## config.mk

```make
export PLATFORM = asap7
export DESIGN_NAME = hazard_forward_unit
export DESIGN_NICKNAME = d
export VERILOG_FILES = /design/src/rtl/hazard_forward_unit.sv
export SDC_FILE = /design/constraint.sdc
export NUM_CORES = 1
export LEC_CHECK = 0
export ABC_AREA = 1
export ABC_CLOCK_PERIOD_IN_PS = 980
export BUFFER_PORTS_ARGS = -buffer_cell BUFx2_ASAP7_75t_R
export CAP_MARGIN = 0
export CORE_ASPECT_RATIO = 2
export CORE_UTILIZATION = 30
export CORNER = WC
export DETAILED_ROUTE_END_ITERATION = 10
export PLACE_DENSITY_LB_ADDON = 0.05
export SLEW_MARGIN = 20
export SYNTH_ARGS = -nofsm -noshare
export SYNTH_HDL_FRONTEND = slang
export SYNTH_SLANG_ARGS = --single-unit
```

## constraint.sdc

```tcl
# times in ps, capacitances in fF
create_clock -name clk -period 980 [get_ports clk]
set_input_delay 98 -clock clk [delete_from_list [all_inputs] [get_ports clk]]
set_output_delay 98 -clock clk [all_outputs]
set_load 2 [all_outputs]
```

## src/rtl/hazard_forward_unit.sv

```systemverilog
// Forwarding and hazard-detection unit for the 5-stage pipeline.
// Keeps shadow EX/MEM/WB tags; drives EX/ID forwarding selects, a stall, and perf counters.
module hazard_forward_unit #(
    parameter int unsigned REG_ADDR_W = 5,
    parameter int unsigned NUM_SRC    = 2,
    parameter int unsigned CNT_W      = 16,
    parameter int unsigned WB_BYPASS  = 1
) (
    input  logic                          clk,
    input  logic                          reset,
    input  logic                          id_valid,
    input  logic [NUM_SRC*REG_ADDR_W-1:0] id_src,
    input  logic [NUM_SRC-1:0]            id_src_used,
    input  logic [REG_ADDR_W-1:0]         id_dst,
    input  logic                          id_regwrite,
    input  logic                          id_memread,
    input  logic                          id_branch,
    input  logic                          cnt_clr,
    output logic [2*NUM_SRC-1:0]          ex_fwd_sel,
    output logic [2*NUM_SRC-1:0]          id_fwd_sel,
    output logic                          stall,
    output logic [CNT_W-1:0]              stall_count,
    output logic [CNT_W-1:0]              fwd_count
);

    localparam int unsigned SRC_W = NUM_SRC * REG_ADDR_W;
    localparam logic [CNT_W-1:0] CNT_MAX = {CNT_W{1'b1}};

    logic                  ex_valid, ex_regwrite, ex_memread;
    logic [REG_ADDR_W-1:0] ex_dst;
    logic [SRC_W-1:0]      ex_src;
    logic [NUM_SRC-1:0]    ex_src_used;
    logic                  mem_valid, mem_regwrite, mem_memread;
    logic [REG_ADDR_W-1:0] mem_dst;
    logic                  wb_valid, wb_regwrite;
    logic [REG_ADDR_W-1:0] wb_dst;

    logic ex_load;
    logic any_fwd;

    // A stage "writes r" only for real register writes; r0 never produces.
    function automatic logic writes(input logic v, input logic rw,
                                    input logic [REG_ADDR_W-1:0] d,
                                    input logic [REG_ADDR_W-1:0] r);
        return v && rw && (d == r) && (r != '0);
    endfunction

    always_comb begin
        ex_fwd_sel = '0;
        id_fwd_sel = '0;
        stall      = 1'b0;
        for (int k = 0; k < NUM_SRC; k++) begin
            if (ex_src_used[k]) begin
                if (writes(mem_valid, mem_regwrite, mem_dst, ex_src[k*REG_ADDR_W +: REG_ADDR_W])
                    && !mem_memread)
                    ex_fwd_sel[2*k +: 2] = 2'b10;
                else if (writes(wb_valid, wb_regwrite, wb_dst, ex_src[k*REG_ADDR_W +: REG_ADDR_W]))
                    ex_fwd_sel[2*k +: 2] = 2'b01;
            end
            if (id_branch && id_valid && id_src_used[k]) begin
                if (writes(mem_valid, mem_regwrite, mem_dst, id_src[k*REG_ADDR_W +: REG_ADDR_W])
                    && !mem_memread)
                    id_fwd_sel[2*k +: 2] = 2'b10;
                else if ((WB_BYPASS != 0)
                    && writes(wb_valid, wb_regwrite, wb_dst, id_src[k*REG_ADDR_W +: REG_ADDR_W]))
                    id_fwd_sel[2*k +: 2] = 2'b01;
            end
            if (id_valid && id_src_used[k]) begin
                // Load-use, or a branch waiting on an ALU result still in EX.
                if (writes(ex_valid, ex_regwrite, ex_dst, id_src[k*REG_ADDR_W +: REG_ADDR_W])
                    && (ex_memread || id_branch))
                    stall = 1'b1;
                if (id_branch && mem_memread
                    && writes(mem_valid, mem_regwrite, mem_dst, id_src[k*REG_ADDR_W +: REG_ADDR_W]))
                    stall = 1'b1;
            end
        end
    end

    assign ex_load = id_valid && !stall;
    assign any_fwd = |ex_fwd_sel;

    // Shadow tag pipeline; EX takes a bubble on stall or an empty ID slot.
    always_ff @(posedge clk or posedge reset) begin
        if (reset) begin
            ex_valid     <= 1'b0;
            ex_regwrite  <= 1'b0;
            ex_memread   <= 1'b0;
            ex_dst       <= '0;
            ex_src       <= '0;
            ex_src_used  <= '0;
            mem_valid    <= 1'b0;
            mem_regwrite <= 1'b0;
            mem_memread  <= 1'b0;
            mem_dst      <= '0;
            wb_valid     <= 1'b0;
            wb_regwrite  <= 1'b0;
            wb_dst       <= '0;
        end else begin
            wb_valid     <= mem_valid;
            wb_regwrite  <= mem_regwrite;
            wb_dst       <= mem_dst;
            mem_valid    <= ex_valid;
            mem_regwrite <= ex_regwrite;
            mem_memread  <= ex_memread;
            mem_dst      <= ex_dst;
            ex_valid     <= ex_load;
            ex_regwrite  <= ex_load ? id_regwrite : 1'b0;
            ex_memread   <= ex_load ? id_memread  : 1'b0;
            ex_dst       <= ex_load ? id_dst      : '0;
            ex_src       <= ex_load ? id_src      : '0;
            ex_src_used  <= ex_load ? id_src_used : '0;
        end
    end

    // Saturating counters; clear wins over increment.
    always_ff @(posedge clk or posedge reset) begin
        if (reset) begin
            stall_count <= '0;
            fwd_count   <= '0;
        end else if (cnt_clr) begin
            stall_count <= '0;
            fwd_count   <= '0;
        end else begin
            if (stall && stall_count != CNT_MAX)
                stall_count <= stall_count + CNT_W'(1);
            if (any_fwd && fwd_count != CNT_MAX)
                fwd_count <= fwd_count + CNT_W'(1);
        end
    end

endmodule

```

# --- After elaboration in Yosys (flattened, before gate mapping) ---
# Cells that the tools add are included.
op_classes:
  n_reduce_logical: 50
  n_eq_ne: 12
  muxes: 27
  add_sub_neg: 2
op_table:
  columns: ["operator", "count"]
  rows:
  - ["$mux 16", 4]
  - ["$eq 5x5->1", 10]
  - ["$logic_and 1x1->1", 40]
  - ["$add 16x1->16 const B", 2]
  - ["$ne 16x16->1 const B", 2]
  - ["$reduce_bool 5->1", 4]
  - ["$mux 2", 9]
  - ["$mux 1", 12]
  - ["$mux 10", 1]
  - ["$mux 5", 1]
  - ["$reduce_bool 2->1", 2]
  - ["$reduce_or 4->1", 1]
  - ["$logic_not 1->1", 2]
  - ["$logic_or 1x1->1", 1]
word_totals:
  wordCells: 106
  output_inout_bits: 41
  inputBits: 24
  regBits: 67

# --- Depth between registers and ports, before layout ---
# Gate-level depths: netlist of the first run.
depth:
  ltp_word: 13
  depth_mapped: 13

# --- Worst setup path before layout of the first run ---
# No wires, ideal clock.
synth_timing:
  kind: "register -> register"
  from: "register ex_src[7]"
  to: "register fwd_count[0]"
  setup_ps: 36.4
  arrival_time_ps: 472.9
  stages_incl_launch_ff: 13
  required_ps: 943.6
  setup_slack_ps: 470.7
  cell_sequence: "DFFASRHQNx1 -> NAND2x2 -> NOR2x1 -> NAND2x2 -> NAND2x2 -> NOR2x2 -> NAND2x1 -> NAND2x1 -> NOR2x2 -> NOR2x2 -> BUFx12f -> OAI21x1 -> NAND2x2"
synth_via:
  elab_chain_cells: 9
synth_lines:
  columns: ["element", "line_no", "rtl"]
  rows:
  - ["from (decl)", "31", "logic [SRC_W-1:0] ex_src;"]
  - ["from (signal assigned)", "111", "ex_src <= ex_load ? id_src : '0;"]
  - ["$eq 5x5->1", "45", "return v && rw && (d == r) && (r != '0);"]
  - ["$logic_and 1x1->1 (2 in a row)", "45", null]
  - ["$mux 1 or $logic_and 1x1->1 (tied branches)", "57, 55", null]
  - ["$mux 2 *", "54", "if (writes(mem_valid, mem_regwrite, mem_dst, ex_src[k*REG_ADDR_W +: REG_ADDR_W])"]
  - ["$mux 2 *", "53", "if (ex_src_used[k]) begin"]
  - ["$reduce_or 4->1 *", "81", "assign any_fwd = |ex_fwd_sel;"]
  - ["$logic_and 1x1->1 *", "127", "if (any_fwd && fwd_count != CNT_MAX)"]
  - ["$reduce_bool 2->1 (no line) *", null, null]
  - ["to (signal assigned)", "128", "fwd_count <= fwd_count + CNT_W'(1);"]
  - ["to (decl)", "23", "output logic [CNT_W-1:0] fwd_count"]
# Every way passes the cells marked *; elsewhere a longest branch is shown, timed or not.
# A chain may end at the register's enable or synchronous reset.

# --- Final worst setup path of the first run ---
layout_timing:
  from: "register mem_dst[0]"
  to: "output ex_fwd_sel[1]"
layout_via:
  elab_chain_cells: 6
layout_lines:
  columns: ["element", "line_no", "rtl"]
  rows:
  - ["from (decl)", "34", "logic [REG_ADDR_W-1:0] mem_dst;"]
  - ["from (signal assigned)", "106", "mem_dst <= ex_dst;"]
  - ["$eq 5x5->1", "45", null]
  - ["$logic_and 1x1->1 (2 in a row)", "45", null]
  - ["$logic_and 1x1->1", "55", "&& !mem_memread)"]
  - ["$mux 2", "54", null]
  - ["$mux 2", "53", null]
  - ["to (decl)", "19", "output logic [2*NUM_SRC-1:0] ex_fwd_sel,"]
# No other way between the ends.

==> run summary, run 1 <==
Tmin final -> 629 ps
setup bufs post-CTS -> 0
WL/cell -> 2.19 um
top cells by area, synth -> DFFASRHQNx1, NAND2x1, NAND2x2
Post-synth top cells -> DFFASRHQNx1, NAND2x1, INVx1
M3 routed WL -> 1.16 mm
nets -> 727
CP startpoint kind -> flop
cell count after synthesis -> 581
critical path type -> flop to output port
vias per inst -> 5.70
RSZ-0062 raised after global routing -> no
Max-slew headroom -> 27.1%
Crit. End Element -> output port
period utilisation layout -> 64.2%
via count -> 5017
cell leakage power -> 933 nW
Yosys top cell area share -> 30.6%
Setup TNS -> 0 ps
CTS Hold Buffers Added -> 0
layout cell share with drive strength beyond 1 -> 34.9%
PD cells -> 1520 mW/mm^2
Core ar. -> 272 um^2
peak supply drop -> 0.000631 V
row cnt -> 86
post-CTS resize count -> 0
CTS Buf Count -> 9
CP max FO -> 7
DRC Markers -> 0
fin. max-slew vios -> 0
Placer Congestion -> 0.525
Final setup viols -> 0
number of global-route vias before repair -> 5158
Max Fclk -> 1590 MHz
M4 wire len -> 100 um
largest net degree at the start of global routing -> 42
largest area contributor in the netlist -> DFFASRHQNx1
final core utilization -> 34.8%
Bufs on Longest Clock Path -> 2
ANT nets after route -> 0
final setup skew -> 4.53 ps
TritonCTS clock tree -> done
diode count -> 0
FF+latch count, synth -> 67
first-pass GRT wire length -> 2.92 mm
area delta synth->final -> 14.1%
FFs w/ async S/R, synth -> 100%
Port Buffers -> 64
Seq/Total Area, Yosys -> 30.6%
DIE HEIGHT -> 25.5 um
total wire length -> 1.93 mm
run status -> finished clean
Synth cell types -> 41
io pins -> 65
post-route worst setup slack -> 351 ps
dpl ws -> 382 ps
die area -> 351 um^2
DRT Pass-1 Iters -> 4
min-delay worst type -> input pin to flop
Die Width -> 13.8 um
Most used DFF post-synth -> DFFASRHQNx1
global route overflow -> 0
Max Cap Viol -> 0
WL M2 -> 607 um
Synth Cell Area -> 83.0 um^2
arrival time at the worst endpoint -> 531 ps
H-Tree Depth -> 3
HPWL after DPL -> 1.56 mm
clk slew on worst S/H paths -> 24 ps
Least-Margin Pin Slew -> 233 ps
total global-route track usage -> 6.95%
Final Hold Vio Count -> 0
Top Layer Used -> M5
Iter 0 DRT Violations -> 48
Yosys warnings -> 1
Starting Density -> 30.5%
Clock Latency Late Sink -> 79 ps
Root Buffer -> BUFx8
Critical Path RT -> 882 ps
Syn Area/Cell -> 0.143 um^2
CTS sink cnt -> 67
placed cells by master, fill, tap and decap left out, drive strengths merged, types with 3 or more instances in the layout:
cell,n
XNOR2,31
AO21,5
OA21,5
XOR2,41
BUF,82
AOI21,22
OR3,4
NAND2,99
OAI21,32
AND2,24
OR2,3
NAND3,21
INV,84
NOR3,11
DFFASRHQN,67
NOR2,68
AND3,24
AND5,3
TIEHI,67
AND4,5
cell type report:
cell class / instances / area (um^2)
Clock inverter: 5 / 0.408
Tie cell: 67 / 2.93
Multi-Input combinational cell: 408 / 49.7
Fill cell: 1341 / 177
Tap cell: 172 / 5.02
Timing Repair Buffer: 71 / 5.53
Sequential cell: 67 / 25.4
Inverter: 79 / 3.70
Clock buffer: 11 / 1.98
path summary, 6_finish.rpt:
kind	start	endpoint	slack [ps]	cells after the start
max	mem_dst[0]	ex_fwd_sel[1]	351	6
min	id_regwrite	ex_regwrite	49	2
max reg2reg	ex_src[0]	fwd_count[1]	388	11
min reg2reg	ex_memread	mem_memread	72	1
max in group asynchronous	reset	mem_valid	711	3
min in group asynchronous	reset	ex_src[2]	69	2
logic make-up (layout without fill, tap and decap cells):
family                    Yosys count  after routing  synth area share (%)
other                               1             67                0.0527
DFF                                67             67                  30.6
and+or+nand+nor                   264            264                  35.6
xor gates and xnor gates           72             72                  14.2
buffers and inverters             105            166                  9.44
AOI/OAI and AO/OA                  72             72                  10.1
where the power goes:
| group | leakage [nW] | switching [mW] | internal (mW) |
|---|---|---|---|
| clock | 44.6 | 0.0268 | 0.0329 |
| combinational | 753 | 0.0182 | 0.0160 |
| sequential | 135 | 0.00549 | 0.0432 |
| total | 933 | 0.0505 | 0.0920 |
sequential cells by signal (all words and copies together) (netlist names):
signal        flops
ex_dst            5
ex_memread        1
ex_regwrite       1
ex_src           10
ex_src_used       2
ex_valid          1
fwd_count        16
mem_dst           5
mem_memread       1
mem_regwrite      1
mem_valid         1
stall_count      16
wb_dst            5
wb_regwrite       1
wb_valid          1
critical path, stage by stage (launching register included):
cell and delay, ps:
DFFASRHQNx1 150, INVx1 78, AO22x1 57, OR3x1 42, OR5x1 71, NOR2x1 18
BUFx2 35
metrics by stage:
stage / hold WS, ps / instance area [um^2] / power, mW / std cells
2_1_floorplan: 70.6 / 85.9 / 0.0805 / 647
3_3_place_gp: 72.4 / 91.6 / 0.0847 / 860
3_5_place_dp: 72.8 / 91.9 / 0.0849 / 862
4_1_cts: 44.1 / 94.3 / 0.145 / 878
5_1_grt: 41.7 / 94.7 / 0.149 / 880
6_report: 48.5 / 94.7 / 0.143 / 880
routing by layer:
metal / vias to the layer above / GRT usage (%)
M7: - / 0
M6: 0 / 0
M5: 0 / 2.22
M4: 34 / 1.96
M3: 159 / 17.3
M2: 2868 / 11.8
M1: 1956 / -
Note: power is estimated with default switching activity, not from simulation.
==> inputs of run 2 (changes only) <==
--- a/config.mk
+++ b/config.mk
@@ -5,8 +5,8 @@
 export SDC_FILE = /design/constraint.sdc
 export NUM_CORES = 1
 export LEC_CHECK = 0
-export ABC_AREA = 1
-export ABC_CLOCK_PERIOD_IN_PS = 980
+export ABC_AREA = 0
+export ABC_CLOCK_PERIOD_IN_PS = 650
 export BUFFER_PORTS_ARGS = -buffer_cell BUFx2_ASAP7_75t_R
 export CAP_MARGIN = 0
 export CORE_ASPECT_RATIO = 2
==> constraint.sdc (replaced) <==
# times in ps, capacitances in fF
create_clock -name clk -period 650 [get_ports clk]
set_input_delay 65 -clock clk [delete_from_list [all_inputs] [get_ports clk]]
set_output_delay 65 -clock clk [all_outputs]
set_load 2 [all_outputs]
==> run summary, run 2 <==
run status -> finished clean
Post-synth top cells -> DFFASRHQNx1, INVx1, XOR2x2
Yosys top cell area share -> 42.9%
Critical Path RT -> 711 ps
post-synthesis adder-cell area fraction -> 0%
simple-gate share of the synthesized area -> 23.5%
FF+latch count, synth -> 67
area delta synth->final -> 22.5%
R2R Path End -> fwd_count[9]
vias per inst -> 5.88
FF-to-FF Start -> fwd_count[3]
peak supply drop -> 0.000711 V
XOR/XNOR share of the synthesized area -> 12.5%
HPWL after DPL -> 1.12 mm
Compound-Gate Fraction of Synth Area -> 13.2%
most instantiated library cell after synthesis -> DFFASRHQNx1
Synth Cell Area -> 59.1 um^2
diode count -> 0
CP delay by family, top -> simple AND/OR/NAND/NOR gates
cell mode on critical path -> OR4x2
total wire length -> 1.40 mm
arrival time at the worst endpoint -> 674 ps
Starting Density -> 30.4%
Setup crit start -> fwd_count[3]
CP max FO -> 21
Iter 0 DRT Violations -> 82
CP Buf/Inv Count -> 0
Clock Latency Late Sink -> 94 ps
largest area contributor in the netlist -> DFFASRHQNx1
DRC Markers -> 0
row cnt -> 73
PD cells -> 2340 mW/mm^2
Cells after DPL -> 660
CTS Buf Count -> 9
Top Registers -> fwd_count x16, stall_count x16, ex_src x10
die area -> 261 um^2
Setup TNS -> 0 ps
M3 routed WL -> 828 um
Seq/Total Area, Yosys -> 42.9%
critical path type -> flop to flop
Root Buffer -> BUFx4
Crit path depth -> 7
Tmin final -> 614 ps
layout cell share with drive strength beyond 1 -> 40.7%
TritonCTS clock tree -> done
period utilisation layout -> 94.4%
cell count after synthesis -> 391
FFs w/ async S/R, synth -> 100%
Final Hold Vio Count -> 0
min-delay worst type -> input pin to async pin
ANT nets after route -> 0
H-Tree Depth -> 3
largest net degree at the start of global routing -> 37
Max Cap Viol -> 0
Placer Congestion -> 0.531
Synth cell types -> 36
WL/cell -> 2.05 um
total global-route track usage -> 6.87%
Least-Margin Pin Slew -> 192 ps
io pins -> 65
largest family of logic cells by synthesized area -> simple AND/OR/NAND/NOR gates
dpl ws -> 37.2 ps
fin. max-slew vios -> 0
DIE HEIGHT -> 21.9 um
WL M2 -> 450 um
worst path cell trace -> OR4x2, OR5x1, OR4x2, NOR3x2, AO21x2, NOR2x1, AOI211x1
Final setup viols -> 0
final core utilization -> 37.2%
Most used DFF post-synth -> DFFASRHQNx1
WHS -> 4.20 ps
setup bufs post-CTS -> 0
CP max-delay cell -> DFFASRHQNx1
number of global-route vias before repair -> 3800
RSZ-0062 raised after global routing -> no
Crit. End Element -> flop
top cells by area, synth -> DFFASRHQNx1, XOR2x2, INVx1
leading cell types in the layout, fill and taps excluded -> BUFx2, DFFASRHQNx1, TIEHIx1
post-route worst setup slack -> 36.4 ps
global route overflow -> 0
CP max stage delay -> 110 ps
first-pass GRT wire length -> 2.12 mm
Bufs on Longest Clock Path -> 2
path depth of the worst reg2reg path -> 7
Max-slew headroom -> 39.9%
CP startpoint kind -> flop
Die Width -> 11.9 um
final setup skew -> 6.02 ps
M4 wire len -> 83 um
Syn Area/Cell -> 0.151 um^2
Core ar. -> 195 um^2
Yosys warnings -> 1
Cell Count, Final, Fillers Out -> 684
Max Fclk -> 1630 MHz
Port Buffers -> 64
DRT Pass-1 Iters -> 4
clk slew on worst S/H paths -> 31 ps
via count -> 4022
end point of the critical path -> fwd_count[9]
nets -> 558
cell leakage power -> 715 nW
most common cell after layout, fill and taps aside -> BUFx2
R2R setup slack -> 36 ps
CTS sink cnt -> 67
-- run 2: how the worst min path moves through the flow --
stage	from	to	slack, ps	cells after the start
5_1_grt	reset	fwd_count[6]	1	2
6_report	reset	ex_src[4]	4	2
3_5_place_dp	ex_valid	mem_valid	71	1
4_1_cts	reset	fwd_count[4]	2	2
2_1_floorplan	ex_valid	mem_valid	70	1
3_3_place_gp	ex_valid	mem_valid	72	1
-- run 2: layout make-up --
cell class	count	area, um^2
clock buffers	15	1.92
repair buffers	86	6.28
multi-input cells	245	29.1
fillers	1007	122
tie cells	67	2.93
inverters	58	2.57
flip-flops and latches	67	25.4
well taps	146	4.26
-- run 2: where the power goes --
part	leakage, nW	switching (mW)	internal, mW
Sequential	134	0.00347	0.0623
Combinational	547	0.0131	0.0143
Clock	34.2	0.0328	0.0427
-- run 2: worst register-to-register path, stage by stage (launching register included) --
cell         delay (ps)
DFFASRHQNx1         110
OR4x2                90
OR5x1                82
OR4x2                90
NOR3x2               29
AO21x2               91
NOR2x1               60
AOI211x1             29
-- run 2: cells by family after synthesis --
| logic type | count (synthesis) |
|---|---|
| AOI/OAI and AO/OA | 58 |
| xor gates and xnor gates | 46 |
| buffers and inverters | 78 |
| DFF | 67 |
| other | 1 |
| and+or+nand+nor | 141 |
-- run 2: what timing repair did --
| item | 4_1_cts | 5_1_grt |
|---|---|---|
| hold endpoints to repair | 8 | 1 |
| gates resized for setup | 0 | 0 |
| hold buffers | 8 | 1 |
-- run 2: layer usage --
| metal | vias up | global-route usage [%] | share of wire (%) |
|---|---|---|---|
| M2 | 2312 | 11.8 | 32 |
| M5 | 0 | 2.31 | 2.7 |
| M4 | 33 | 2.57 | 5.9 |
| M1 | 1538 | - | - |
| M3 | 139 | 16.3 | 59 |
| M6 | 0 | 0 | 0 |
| M7 | - | 0 | 0 |
-- run 2: stage by stage --
step	area, um^2	power (mW)
after global placement	69.8	0.0949
after global routing	72.4	0.177
after floorplan	62.0	0.0883
after detailed placement	69.8	0.0950
final	72.4	0.169
after CTS	72.3	0.172
==> inputs of run 3 (changes only) <==
--- a/config.mk
+++ b/config.mk
@@ -9,6 +9,8 @@
 export ABC_CLOCK_PERIOD_IN_PS = 650
 export BUFFER_PORTS_ARGS = -buffer_cell BUFx2_ASAP7_75t_R
 export CAP_MARGIN = 0
+export CELL_PAD_IN_SITES_DETAIL_PLACEMENT = 0
+export CELL_PAD_IN_SITES_GLOBAL_PLACEMENT = 1
 export CORE_ASPECT_RATIO = 2
 export CORE_UTILIZATION = 30
 export CORNER = WC
==> run summary, run 3 (synthesis gave the netlist of run 2 again) <==
Internal -> 0.119 mW
HPWL after DPL -> 1.10 mm
Setup TNS -> 0 ps
Tmin final -> 614 ps
cell leakage power -> 719 nW
global route overflow -> 0
min-delay worst type -> input pin to flop
H-Tree Depth -> 3
Placer Congestion -> 0.532
R2R setup slack -> 43 ps
Final Hold Vio Count -> 0
PD cells -> 2330 mW/mm^2
CTS Buf Count -> 9
vias per inst -> 5.82
FF-to-FF Start -> fwd_count[3]
critical path type -> flop to output port
Seq pwr share -> 38.9%
TritonCTS clock tree -> done
diode count -> 0
CP max-delay cell -> DFFASRHQNx1
Max Fclk -> 1630 MHz
layout cell share with drive strength beyond 1 -> 41.0%
CTS sink cnt -> 67
fin. max-slew vios -> 0
leading cell types in the layout, fill and taps excluded -> BUFx2, DFFASRHQNx1, TIEHIx1
Hold Path End -> ex_src_used[0]
clk slew on worst S/H paths -> 32 ps
Die Width -> 11.9 um
switch share -> 29.1%
Area after DPL -> 70.1 um^2
DRC Markers -> 0
Port Buffers -> 64
hold depth -> 2
RSZ-0062 raised after global routing -> no
Net Switching -> 0.0492 mW
Starting Density -> 30.4%
post-CTS resize count -> 0
CP max stage delay -> 127 ps
io pins -> 65
CP max FO -> 4
period utilisation layout -> 94.4%
Bufs on Longest Clock Path -> 2
Max-slew headroom -> 33.5%
DIE HEIGHT -> 21.9 um
Max Cap Viol -> 0
Critical Path RT -> 585 ps
first-pass GRT wire length -> 2.13 mm
ANT nets after route -> 0
hold path startpoint -> id_src_used[0]
most common cell after layout, fill and taps aside -> BUFx2
CP Buf/Inv Count -> 2
arrival time at the worst endpoint -> 549 ps
Root Buffer -> BUFx4
final core utilization -> 37.3%
Fill cells -> 1000
combinational share of power -> 16.5%
path depth of the worst reg2reg path -> 8
power share of the clock group -> 44.6%
total global-route track usage -> 6.75%
WL/cell -> 2.01 um
CP delay by family, top -> simple AND/OR/NAND/NOR gates
row cnt -> 73
final setup skew -> 5.79 ps
Least-Margin Pin Slew -> 213 ps
number of global-route vias before repair -> 3969
Crit. End Element -> output port
area delta synth->final -> 22.8%
Clock Latency Late Sink -> 92 ps
Core ar. -> 195 um^2
worst path cell trace -> BUFx2, AOI22x1, AND5x1, AND3x1, OAI21x1, AND2x2, NOR2x1, BUFx2
Top Registers -> fwd_count x16, stall_count x16, ex_src x10
R2R Path End -> fwd_count[10]
peak supply drop -> 0.000695 V
total wire length -> 1.38 mm
Design Area, Final -> 72.6 um^2
Iter 0 DRT Violations -> 88
DRT Pass-1 Iters -> 4
run status -> finished clean
via count -> 3998
largest net degree at the start of global routing -> 45
cell mode on critical path -> BUFx2
die area -> 261 um^2
CP startpoint kind -> flop
Final setup viols -> 0
nets -> 560
-- run 3: power by group through the flow --
stage	combinational, mW	sequential, mW	clock, mW
finish	0.0279	0.0658	0.0756
global route	0.0295	0.0661	0.0806
CTS	0.0280	0.0659	0.0776
detailed placement	0.0274	0.0676	0
global placement	0.0273	0.0676	0
floorplan	0.0217	0.0666	0
-- run 3: worst max path at each step --
| stage | endpoint | slack (ps) | from | cells after the start |
|---|---|---|---|---|
| after global placement | fwd_count[10] | 49 | fwd_count[3] | 8 |
| after global routing | stall | 14 | mem_dst[4] | 8 |
| final | stall | 36 | mem_dst[4] | 8 |
| after detailed placement | fwd_count[10] | 43 | fwd_count[3] | 8 |
| after CTS | stall | 31 | mem_dst[4] | 8 |
| after floorplan | fwd_count[4] | 43 | fwd_count[0] | 11 |
-- run 3: worst register-to-register path, delay by kind of cell (launching register included) --
kind	cells	stage delay, ps
and+or+nand+nor	5	300
DFF	1	109
AOI/OAI and AO/OA	2	127
buffers and inverters	1	64
-- run 3: cell type report --
cell class / instances / area (um^2) / share of cell area, %
multi-input combinational: 245 / 29.1 / 40.0
sequential: 67 / 25.4 / 35.0
timing repair buffer: 88 / 6.43 / 8.86
tap: 146 / 4.26 / 5.86
tie: 67 / 2.93 / 4.04
inverter: 58 / 2.57 / 3.53
clock buffer: 16 / 1.97 / 2.71
-- run 3: layer usage --
metal  vias up  wire, um  share of wire (%)  GRT usage [%]
M1        1543         -                  -              -
M2        2262       441                 32           11.8
M3         151       811                 59           16.0
M4          42        81                5.9           2.05
M5           0        46                3.3           2.42
M6           0         0                  0              0
M7           -         0                  0              0
-- run 3: through the flow --
| stage | power (mW) | setup slack (ps) | hold slack (ps) | std cells |
|---|---|---|---|---|
| 5_1_grt | 0.176 | 13.8 | 1.97 | 687 |
| 3_3_place_gp | 0.0949 | 49.2 | 70.6 | 663 |
| 6_report | 0.169 | 36.3 | 9.20 | 687 |
| 4_1_cts | 0.172 | 30.7 | 0.571 | 686 |
| 3_5_place_dp | 0.0950 | 42.8 | 71.3 | 663 |
| 2_1_floorplan | 0.0883 | 43.0 | 69.6 | 457 |
-- run 3: what timing repair did --
action,in CTS,in global routing
hold buffers,7,1
setup buffers,0,0
hold endpoints to repair,7,1
